**src/rtl/mem_arb_pkg.sv**
```systemverilog
// mem_arb_pkg: shared types and default sizes for the memory port arbiter.
package mem_arb_pkg;
   localparam int DEF_DATA_W = 8;
   localparam int DEF_DEPTH = 5;
   localparam int DEF_ADDR_W = 3;
   localparam int DEF_NREQ = 2;
   typedef enum logic [1:0] {IDLE, ACCESS, RD_WAIT} state_t;
endpackage

```
**src/rtl/rr_arbiter.sv**
```systemverilog
// rr_arbiter: combinational round-robin pick of the first request after index last.
module rr_arbiter #(
   parameter int N = 2,
   parameter int IW = N > 1 ? $clog2(N) : 1
) (
   input  logic [N-1:0]  req,
   input  logic [IW-1:0] last,
   output logic [N-1:0]  gnt,
   output logic [IW-1:0] idx,
   output logic          any
);
   logic [IW-1:0] cand;
   assign any = |req;
   // Scan from lowest to highest priority so the highest-priority hit is written last.
   always_comb begin
      gnt = '0;
      idx = '0;
      cand = '0;
      for (int i = N; i >= 1; i--) begin
         cand = IW'((int'(last) + i) % N);
         if (req[cand]) begin
            gnt = '0;
            gnt[cand] = 1'b1;
            idx = cand;
         end
      end
   end
endmodule

```
**src/rtl/mem_port_arbiter.sv**
```systemverilog
// mem_port_arbiter: round-robin sharing of a single-port word memory between requesters.
module mem_port_arbiter
   import mem_arb_pkg::*;
#(
   parameter int DATA_W = DEF_DATA_W,
   parameter int DEPTH = DEF_DEPTH,
   parameter int ADDR_W = DEF_ADDR_W,
   parameter int NREQ = DEF_NREQ
) (
   input  logic                   clk,
   input  logic                   rst_n,
   input  logic [NREQ-1:0]        req,
   input  logic [NREQ-1:0]        req_we,
   input  logic [NREQ*ADDR_W-1:0] req_addr,
   input  logic [NREQ*DATA_W-1:0] req_wdata,
   output logic [NREQ-1:0]        gnt,
   output logic                   err,
   output logic [NREQ-1:0]        rvalid,
   output logic [DATA_W-1:0]      rdata,
   output logic                   mem_en,
   output logic                   mem_we,
   output logic [ADDR_W-1:0]      mem_addr,
   output logic [DATA_W-1:0]      mem_wdata,
   input  logic [DATA_W-1:0]      mem_rdata
);
   localparam int IW = NREQ > 1 ? $clog2(NREQ) : 1;
   state_t state, state_nx;
   logic [IW-1:0] last, win_idx;
   logic [NREQ-1:0] win_oh;
   logic any, sel_we, sel_oor;
   logic [ADDR_W-1:0] sel_addr;
   logic [DATA_W-1:0] sel_wdata;
   rr_arbiter #(.N(NREQ), .IW(IW)) u_rr (
      .req(req),
      .last(last),
      .gnt(win_oh),
      .idx(win_idx),
      .any(any)
   );
   assign sel_we = req_we[win_idx];
   assign sel_addr = req_addr[int'(win_idx)*ADDR_W +: ADDR_W];
   assign sel_wdata = req_wdata[int'(win_idx)*DATA_W +: DATA_W];
   assign sel_oor = int'(sel_addr) >= DEPTH;
   always_ff @(posedge clk)
      if (!rst_n) state <= IDLE;
      else state <= state_nx;
   // In ACCESS the registered strobe tells an in-range read apart from writes and rejected accesses.
   always_comb begin
      state_nx = IDLE;
      state_nx = state == IDLE ? (any ? ACCESS : IDLE) :
                 state == ACCESS && mem_en && !mem_we ? RD_WAIT : IDLE;
   end
   always_ff @(posedge clk)
      if (!rst_n) begin
         last <= IW'(NREQ-1);
         gnt <= '0;
         err <= 1'b0;
         rvalid <= '0;
         rdata <= '0;
         mem_en <= 1'b0;
         mem_we <= 1'b0;
         mem_addr <= '0;
         mem_wdata <= '0;
      end else begin
         gnt <= '0;
         err <= 1'b0;
         rvalid <= '0;
         mem_en <= 1'b0;
         if (state == IDLE && any) begin
            gnt <= win_oh;
            last <= win_idx;
            err <= sel_oor;
            mem_en <= !sel_oor;
            if (!sel_oor) begin
               mem_we <= sel_we;
               mem_addr <= sel_addr;
               mem_wdata <= sel_wdata;
            end
         end
         if (state == RD_WAIT) begin
            rdata <= mem_rdata;
            rvalid <= NREQ'(1) << last;
         end
      end
endmodule

```
**config.mk**
```make
export PLATFORM = ihp-sg13g2
export DESIGN_NAME = mem_port_arbiter
export DESIGN_NICKNAME = d
export VERILOG_FILES = /design/src/rtl/mem_arb_pkg.sv /design/src/rtl/rr_arbiter.sv /design/src/rtl/mem_port_arbiter.sv
export SDC_FILE = /design/constraint.sdc
export NUM_CORES = 1
export LEC_CHECK = 0
export BUFFER_PORTS_ARGS = -buffer_cell sg13g2_buf_2
export CORE_MARGIN = 24
export CORE_UTILIZATION = 49
export DETAILED_ROUTE_END_ITERATION = 8
export MAX_ROUTING_LAYER = Metal4
export PLACE_DENSITY = 0.81
export SLEW_MARGIN = 10
export SYNTH_ARGS = -nofsm -noshare
export SYNTH_HDL_FRONTEND = slang
export SYNTH_HIERARCHICAL = 1
export SYNTH_SLANG_ARGS = --single-unit
```
**constraint.sdc**
```tcl
create_clock -name clk -period 1.5 [get_ports clk]
set_input_delay 0 -clock clk [delete_from_list [all_inputs] [get_ports clk]]
set_output_delay 0 -clock clk [all_outputs]
set_load 0.02 [all_outputs]
```
==> flow_summary.yaml, run 1 <==
worst_setup_path:
  required_ns: 1.59
  start_kind: "flip-flop"
  reg2reg_to: "mem_wdata[0]"
  crit_fanout: 8
  crit_path_cell_trace: "a21oi_1 > buf_1 > buf_1 > mux2_1 > nand4_1 > o21ai_1"
  crit_cells: 6
  r2r_start: "last"
  max_stage_delay_ns: 0.23
  r2r_cells: 6
  worstSetupEndpointType: "flip-flop"
  cp_top_family: "buffers and inverters"
  cpMostUsedCell: "buf_1"
  path_buf_inv: 2
  path_class: "flip-flop to flip-flop"
  crit_start: "last"
  slowest_stage: "buf_1"
  crit_end: "mem_wdata[0]"
  crit_arrival_ns: 1.37
  r2r_setup_slack_ns: 0.22
final_layout:
  diodes: 0
  drive_gt1_share_pct: 28.13
  fill_cells: 240
  nNetsFinal: 291
  final_cell_mix: "buf_2 (61), dfrbpq_1 (29), tiehi (29)"
  final_common_cell: "buf_2"
  area_growth_pct: 41.00
grt:
  grt_max_degree: 9
  grt_pass1_vias: 1386
  grt_overflow: 0
  track_usage_pct: 7.993
  antenna_found_initial: 0
  grt_pass1_wl_um: 8632
die:
  fp.dieW_um: 120.1
  nWellTaps: 0
  start_util_pct: 52.04
  die_h_um: 120.1
  ios: 62
  fp.dieArea_um2: 14430
  core_area_um2: 4899
  rows: 18
detailed_routing:
  viasPerCell: 5.059
  route.detailed.drc: 0
  dr.pass1.iters: 4
  routedWlPerCell_um: 21.96
  wl_um: 5621
  drtIter0Drc: 50
  antenna_left: 0
  num_vias: 1295
synthesis:
  ys_seq_elements: 29
  synth-seq-area-share_pct: 55.73
  netlist_area_um2: 2549
  synthCells: 142
  yosysUniqueCellTypes: 23
  synth_area_per_cell_um2: 17.95
  synth_warnings: 4
cts:
  cts_buffers: 9
  h-tree-depth: 3
  cts_buffer_depth: 2
  cts_tree: "built"
  clk_latency_ns: 0.21
  root_buffer: "buf_4"
  cts.sinks: 29
  cts_setup_buffers: 0
  path_clk_slew_ns: 0.04
sta:
  drv_fanout: 0
  setup_viol: 0
  skew_ns: 0.004072
  hold_viol: 0
  final.setup.worst_slack_ns: 0.2171
  fin_crit_ns: 1.283
  worstMarginPinSlew_ns: 0.2066
  fmax_mhz: 779.5
  finalSetupTns_ns: 0
  rsz0062_at_grt: "no"
  fin_crit_sh_pct: 85.53
  timing.slew.headroom_pct: 91.76
  maxSlewViolCount: 0
job:
  cap_violations: 0
pwr:
  ir_drop_uv: 3945
  pwr_density_cell_nw_per_um2: 481.0
  internal_power_mw: 1.425
  switching_power_mw: 0.3034
  p_comb_share_pct: 12.3
  p_sw_share_pct: 17.55
  clockPowerShare_pct: 23.4
  p_leak_nw: 103.0
  pwr-share-seq_pct: 64.3
placement:
  post-place-ws_ns: 0.2228
  place_congestion: 0.7067
  dpl.hpwl_um: 4446
  portBuffers: 61
outcome:
  status: "finished clean"
min_path:
  hold_path.class: "input port to flip-flop"
## state kept, by name, indices dropped and copies added, names as in the netlist
signal and count:
err 1, last 1, mem_en 1, gnt 2, mem_wdata 8, rvalid 2
mem_addr 3, mem_we 1, rdata 8, state 2
## how the worst min path moves through the flow
stage / cells past startpoint / start / endpoint
3_5_place_dp: 3 / mem_rdata[7] / rdata[7]
5_1_grt: 3 / req[0] / gnt[0]
3_3_place_gp: 3 / mem_rdata[7] / rdata[7]
2_1_floorplan: 2 / mem_rdata[0] / rdata[0]
6_report: 3 / req[0] / gnt[0]
4_1_cts: 3 / req[0] / gnt[0]
## stage by stage
step | hold WS [ns] | power [mW] | instance area (um2) | instances | util [%]
global route | 0.006871 | 1.806 | 3594 | 256 | 73.37
floorplan | 0.1058 | 1.246 | 2752 | 170 | -
CTS | 0.008540 | 1.742 | 3594 | 256 | 73.37
detailed placement | 0.1746 | 1.319 | 3300 | 235 | 67.37
finish | 0.01799 | 1.729 | 3594 | 256 | 73.37
global placement | 0.1728 | 1.317 | 3300 | 235 | 67.37
## synthesized netlist by cell type, drive strengths merged
cell | n | area (um2)
a21oi | 9 | 81.65
a221oi | 1 | 14.52
a22oi | 1 | 10.85
and2 | 6 | 54.43
and3 | 1 | 12.70
buf | 10 | 107.0
dfrbpq | 29 | 1421
inv | 3 | 16.33
mux2 | 12 | 217.7
nand2 | 22 | 159.7
nand2b | 12 | 108.9
nand3 | 1 | 9.072
nand4 | 11 | 119.8
nor2 | 4 | 32.66
nor2b | 3 | 30.84
nor3 | 1 | 9.072
o21ai | 12 | 108.9
or2 | 3 | 27.22
tiehi | 1 | 7.258
## metal layers
layer | routed length, um | up-vias | track usage [%]
Metal1 | - | 704 | -
Metal2 | 2548 | 573 | 12.48
Metal3 | 3006 | 18 | 10.65
Metal4 | 66 | 0 | 0.03301
Metal5 | 0 | - | -
## final cells by class
type / count / area, um2 / share of cell area, %
repair buffers: 84 / 802.0 / 22.31
inverters: 3 / 16.33 / 0.4543
multi-input cells: 99 / 997.9 / 27.76
clock inverters: 3 / 16.33 / 0.4543
tie cells: 29 / 210.5 / 5.856
clock buffers: 9 / 130.6 / 3.635
flip-flops and latches: 29 / 1421 / 39.53
## tightest hold or removal path, delay by kind of cell
kind | cells | cell delay (ns)
simple gates | 2 | 0.13
buf+inv | 1 | 0.07
## what timing repair did
item	in CTS	in global routing
hold buffers	9	0
hold endpoints to repair	10	0
endpoints found under the setup margin	0	0
gates resized for setup	0	0
## power groups by stage
stage	combinational, mW	sequential, mW	clock (mW)
after global placement	0.195	1.12	0
after CTS	0.212	1.11	0.419
after global routing	0.234	1.11	0.458
after detailed placement	0.197	1.12	0
after floorplan	0.106	1.14	0
final	0.212	1.11	0.405
## cells by family (layout without fill, tap and decap cells)
group	after synthesis	count (layout)	share of synthesized area [%]
other	1	29	0.2847
buffers and inverters	13	99	4.840
and+or+nand+nor	64	64	22.14
AOI/OAI and AO/OA	23	23	8.468
muxes	12	12	8.541
DFF	29	29	55.73
Note: power is estimated with default switching activity, not from simulation.
==> run 2, diff against run 1 <==
==> constraint.sdc (replaced) <==
create_clock -name clk -period 1.2 [get_ports clk]
set_input_delay 0 -clock clk [delete_from_list [all_inputs] [get_ports clk]]
set_output_delay 0 -clock clk [all_outputs]
set_load 0.02 [all_outputs]
==> flow_summary.yaml, run 2 (synthesis gave the netlist of run 1 again) <==
outcome:
  status: "finished clean"
sta:
  worstMarginPinSlew_ns: 0.1584
  fin_crit_sh_pct: 89.25
  maxSlewViolCount: 0
  fmax_mhz: 933.7
  hold_viol: 0
  rsz0062_at_grt: "no"
  holdWs_ns: 0.01434
  setup_viol: 0
  finalSetupTns_ns: 0
  drv_fanout: 0
  timing.slew.headroom_pct: 93.68
  skew_ns: 0.003138
  fin_crit_ns: 1.071
placement:
  dpl.hpwl_um: 4582
  dp.cells: 235
  place_congestion: 0.7320
  portBuffers: 61
worst_setup_path:
  required_ns: 1.29
  path_class: "flip-flop to flip-flop"
  crit_fanout: 8
  worstSetupEndpointType: "flip-flop"
  crit_arrival_ns: 1.16
  start_kind: "flip-flop"
pwr:
  ir_drop_uv: 8119
  p_sw_share_pct: 17.46
  power_mw: 2.162
  p_comb_share_pct: 12.4
  switching_power_mw: 0.3775
  p_leak_nw: 104.0
  internal_power_mw: 1.785
  clockPowerShare_pct: 23.4
  pwr-share-seq_pct: 64.3
  pwr_density_cell_nw_per_um2: 601.3
final_layout:
  fill_cells: 231
  drive_gt1_share_pct: 30.20
  nNetsFinal: 290
  diodes: 0
  final_cell_mix: "buf_2 (63), dfrbpq_1 (29), tiehi (29)"
  fin_cells: 255
  top_regs: "mem_wdata (8), rdata (8), mem_addr (3)"
  area_growth_pct: 41.07
  final_common_cell: "buf_2"
detailed_routing:
  viasPerCell: 4.914
  drtIter0Drc: 60
  dr.pass1.iters: 4
  routedWlPerCell_um: 22.09
  route.detailed.drc: 0
  num_vias: 1253
  antenna_left: 0
  wl_um: 5633
grt:
  grt_overflow: 0
  grt_pass1_wl_um: 8697
  grt_pass1_vias: 1416
  track_usage_pct: 7.794
  antenna_found_initial: 0
  grt_max_degree: 9
die:
  start_util_pct: 52.04
  nWellTaps: 0
  rows: 18
  ios: 62
  fp.dieArea_um2: 14430
  core_area_um2: 4899
  die_h_um: 120.1
  fp.dieW_um: 120.1
cts:
  cts_buffers: 9
  root_buffer: "buf_4"
  path_clk_slew_ns: 0.04
  cts.sinks: 29
  clk_latency_ns: 0.21
  cts_buffer_depth: 2
  cts_tree: "built"
  h-tree-depth: 3
min_path:
  hold_path.class: "input port to flip-flop"
job:
  cap_violations: 0
==> run 2: per-stage QoR <==
step	utilization (%)	worst slack [ns]	cell area, um2
floorplan	-	0.1591	2752
global placement	67.56	0.07256	3309
detailed placement	67.56	0.03118	3309
CTS	73.22	0.01533	3587
global route	73.41	0.02502	3596
finish	73.41	0.1290	3596
==> run 2: path summary, 6_finish.rpt <==
| path | depth (start not counted) | startpoint | to | slack [ns] |
|---|---|---|---|---|
| setup reg to reg | 6 | last | mem_wdata[0] | 0.13 |
| setup / recovery | 6 | last | mem_wdata[0] | 0.13 |
| hold / removal | 3 | rst_n | mem_wdata[1] | 0.01 |
| hold reg to reg | 1 | mem_we | state[1] | 0.27 |
==> run 2: cell type report <==
cell class              count  area (um2)  share of cell area, %
flip-flops and latches     29        1421                  39.51
multi-input cells          99        1005                  27.95
repair buffers             83       796.5                  22.15
tie cells                  29       210.5                  5.853
clock buffers               9       130.6                  3.633
clock inverters             3       16.33                 0.4541
inverters                   3       16.33                 0.4541
==> run 2: power groups by stage <==
stage,Combinational [mW],Sequential [mW],Clock (mW)
2_1_floorplan,0.132,1.42,0
3_3_place_gp,0.247,1.40,0
3_5_place_dp,0.250,1.40,0
4_1_cts,0.266,1.39,0.520
5_1_grt,0.296,1.39,0.558
6_report,0.268,1.39,0.505
==> run 2: worst max-delay path, cell delays in order, from the launching register on <==
cell and delay [ns]:
dfrbpq_1 0.22, a21oi_2 0.10, buf_2 0.13, buf_2 0.15
mux2_1 0.16, nand4_1 0.13, o21ai_1 0.06
==> run 2: metal layers <==
metal   part of all wire (%)  wire (um)  GRT usage (%)  up-vias
Metal5                     0          0              -        -
Metal4                  0.51         29              0        0
Metal3                    53       2981          10.75        8
Metal2                    47       2622          11.72      542
Metal1                     -          -              -      703
==> run 2: what timing repair did <==
action	in CTS	in global routing
hold buffers	8	0
hold endpoints to repair	8	0
endpoints found under the setup margin	0	11
setup buffers	0	0
resized for setup	0	3
==> run 3, diff against run 2 <==
--- a/config.mk
+++ b/config.mk
@@ -7,10 +7,11 @@
 export LEC_CHECK = 0
 export BUFFER_PORTS_ARGS = -buffer_cell sg13g2_buf_2
 export CORE_MARGIN = 24
-export CORE_UTILIZATION = 49
+export CORE_UTILIZATION = 50
+export CTS_BUF_LIST = sg13g2_buf_8
 export DETAILED_ROUTE_END_ITERATION = 8
 export MAX_ROUTING_LAYER = Metal4
-export PLACE_DENSITY = 0.81
+export PLACE_DENSITY = 0.82
 export SLEW_MARGIN = 10
 export SYNTH_ARGS = -nofsm -noshare
 export SYNTH_HDL_FRONTEND = slang
==> flow_summary.yaml, run 3 (synthesis gave the netlist of run 1 again) <==
die:
  die_h_um: 119.4
  core_area_um2: 4834
  ios: 62
  fp.dieW_um: 119.4
  nWellTaps: 0
  fp.dieArea_um2: 14260
  start_util_pct: 52.74
  rows: 18
sta:
  finalSetupTns_ns: 0
  timing.slew.headroom_pct: 93.84
  maxSlewViolCount: 0
  final.setup.worst_slack_ns: 0.09669
  worstMarginPinSlew_ns: 0.1545
  setup_viol: 0
  fin_crit_sh_pct: 91.94
  drv_fanout: 0
  fin_crit_ns: 1.103
  skew_ns: 0.001936
  fmax_mhz: 906.4
  hold_viol: 0
  holdWs_ns: 0.01400
  rsz0062_at_grt: "no"
worst_setup_path:
  max_stage_delay_ns: 0.22
  crit_fanout: 7
  path_buf_inv: 1
  crit_path_cell_trace: "a21oi_2 > and2_1 > a22oi_1 > buf_1 > nand4_1 > o21ai_1"
  cp_top_family: "compound AO/OA/AOI/OAI gates"
  start_kind: "flip-flop"
  slowest_stage: "dfrbpq_1"
  crit_arrival_ns: 1.13
  worstSetupEndpointType: "flip-flop"
  path_class: "flip-flop to flip-flop"
  required_ns: 1.23
final_layout:
  nNetsFinal: 283
  final_common_cell: "buf_2"
  top_regs: "mem_wdata (8), rdata (8), mem_addr (3)"
  diodes: 0
  area_growth_pct: 39.22
  multi_input_area_um2: 1005
  fill_cells: 233
  fin_cells: 248
  final_util_pct: 73.42
  final_cell_mix: "buf_2 (64), dfrbpq_1 (29), tiehi (29)"
  drive_gt1_share_pct: 31.05
  seqCellArea_um2: 1421
cts:
  path_clk_slew_ns: 0.02
  cts.sinks: 29
  cts.repair.resized: 0
  cts_tree: "built"
  cts_setup_buffers: 0
  cts_buffers: 9
  cts_buffer_depth: 2
  cts_hold_buf: 0
  clk_latency_ns: 0.16
  h-tree-depth: 3
  root_buffer: "buf_8"
detailed_routing:
  drtIter0Drc: 65
  viasPerCell: 5.016
  antenna_left: 0
  num_vias: 1244
  wl_um: 5917
  dr.pass1.iters: 4
  routedWlPerCell_um: 23.86
  route.detailed.drc: 0
pwr:
  switching_power_mw: 0.4258
  internal_power_mw: 2.049
  pwr_density_cell_nw_per_um2: 697.2
  p_leak_nw: 102.0
  ir_drop_uv: 5086
  p_sw_share_pct: 17.21
  p_comb_share_pct: 10.4
  clockPowerShare_pct: 33.2
  pwr-share-seq_pct: 56.3
grt:
  grt_pass1_wl_um: 8748
  grt_max_degree: 9
  antenna_found_initial: 0
  grt_overflow: 0
  grt_pass1_vias: 1306
  track_usage_pct: 8.064
placement:
  place_congestion: 0.7368
  post-place-ws_ns: 0.07582
  dp.cells: 236
  dpl.hpwl_um: 5032
  portBuffers: 61
min_path:
  hold_path.class: "input port to flip-flop"
job:
  cap_violations: 0
outcome:
  status: "finished clean"
## run 3: through the flow
| stage | instance area (um2) | power [mW] |
|---|---|---|
| final | 3549 | 2.474 |
| after global routing | 3549 | 2.560 |
| after CTS | 3540 | 2.491 |
| after detailed placement | 3311 | 1.658 |
| after global placement | 3311 | 1.644 |
| after floorplan | 2752 | 1.557 |
## run 3: power groups by stage
stage / clock network, mW / registers [mW] / logic [mW]
CTS: 0.842 / 1.39 / 0.255
global route: 0.880 / 1.40 / 0.282
floorplan: 0 / 1.42 / 0.132
detailed placement: 0 / 1.40 / 0.254
finish: 0.822 / 1.39 / 0.258
global placement: 0 / 1.40 / 0.243
## run 3: cell type report
class                      instances  share of cell area, %
sequential                        29                  40.03
multi-input combinational         99                  28.32
timing repair buffer              76                  18.81
clock buffer                       9                  5.982
tie                               29                  5.930
clock inverter                     3                 0.4601
inverter                           3                 0.4601
## run 3: routing by layer
metal	wire, um	vias to the layer above	GRT usage, %
Metal1	-	691	-
Metal2	3247	538	15.21
Metal4	63	0	0
Metal5	0	-	-
Metal3	2607	15	8.764
## run 3: tightest hold or removal path, cell delays in order
cell and delay (ns):
buf_2 0.06, nand2_1 0.03, a21oi_1 0.05
## run 3: worst paths after layout
| check | from | to | slack, ns | cells after the start |
|---|---|---|---|---|
| setup / recovery | last | mem_wdata[1] | 0.1 | 6 |
| hold / removal | mem_rdata[0] | rdata[0] | 0.01 | 3 |
| setup reg to reg | last | mem_wdata[1] | 0.1 | 6 |
| hold reg to reg | mem_en | state[1] | 0.28 | 2 |
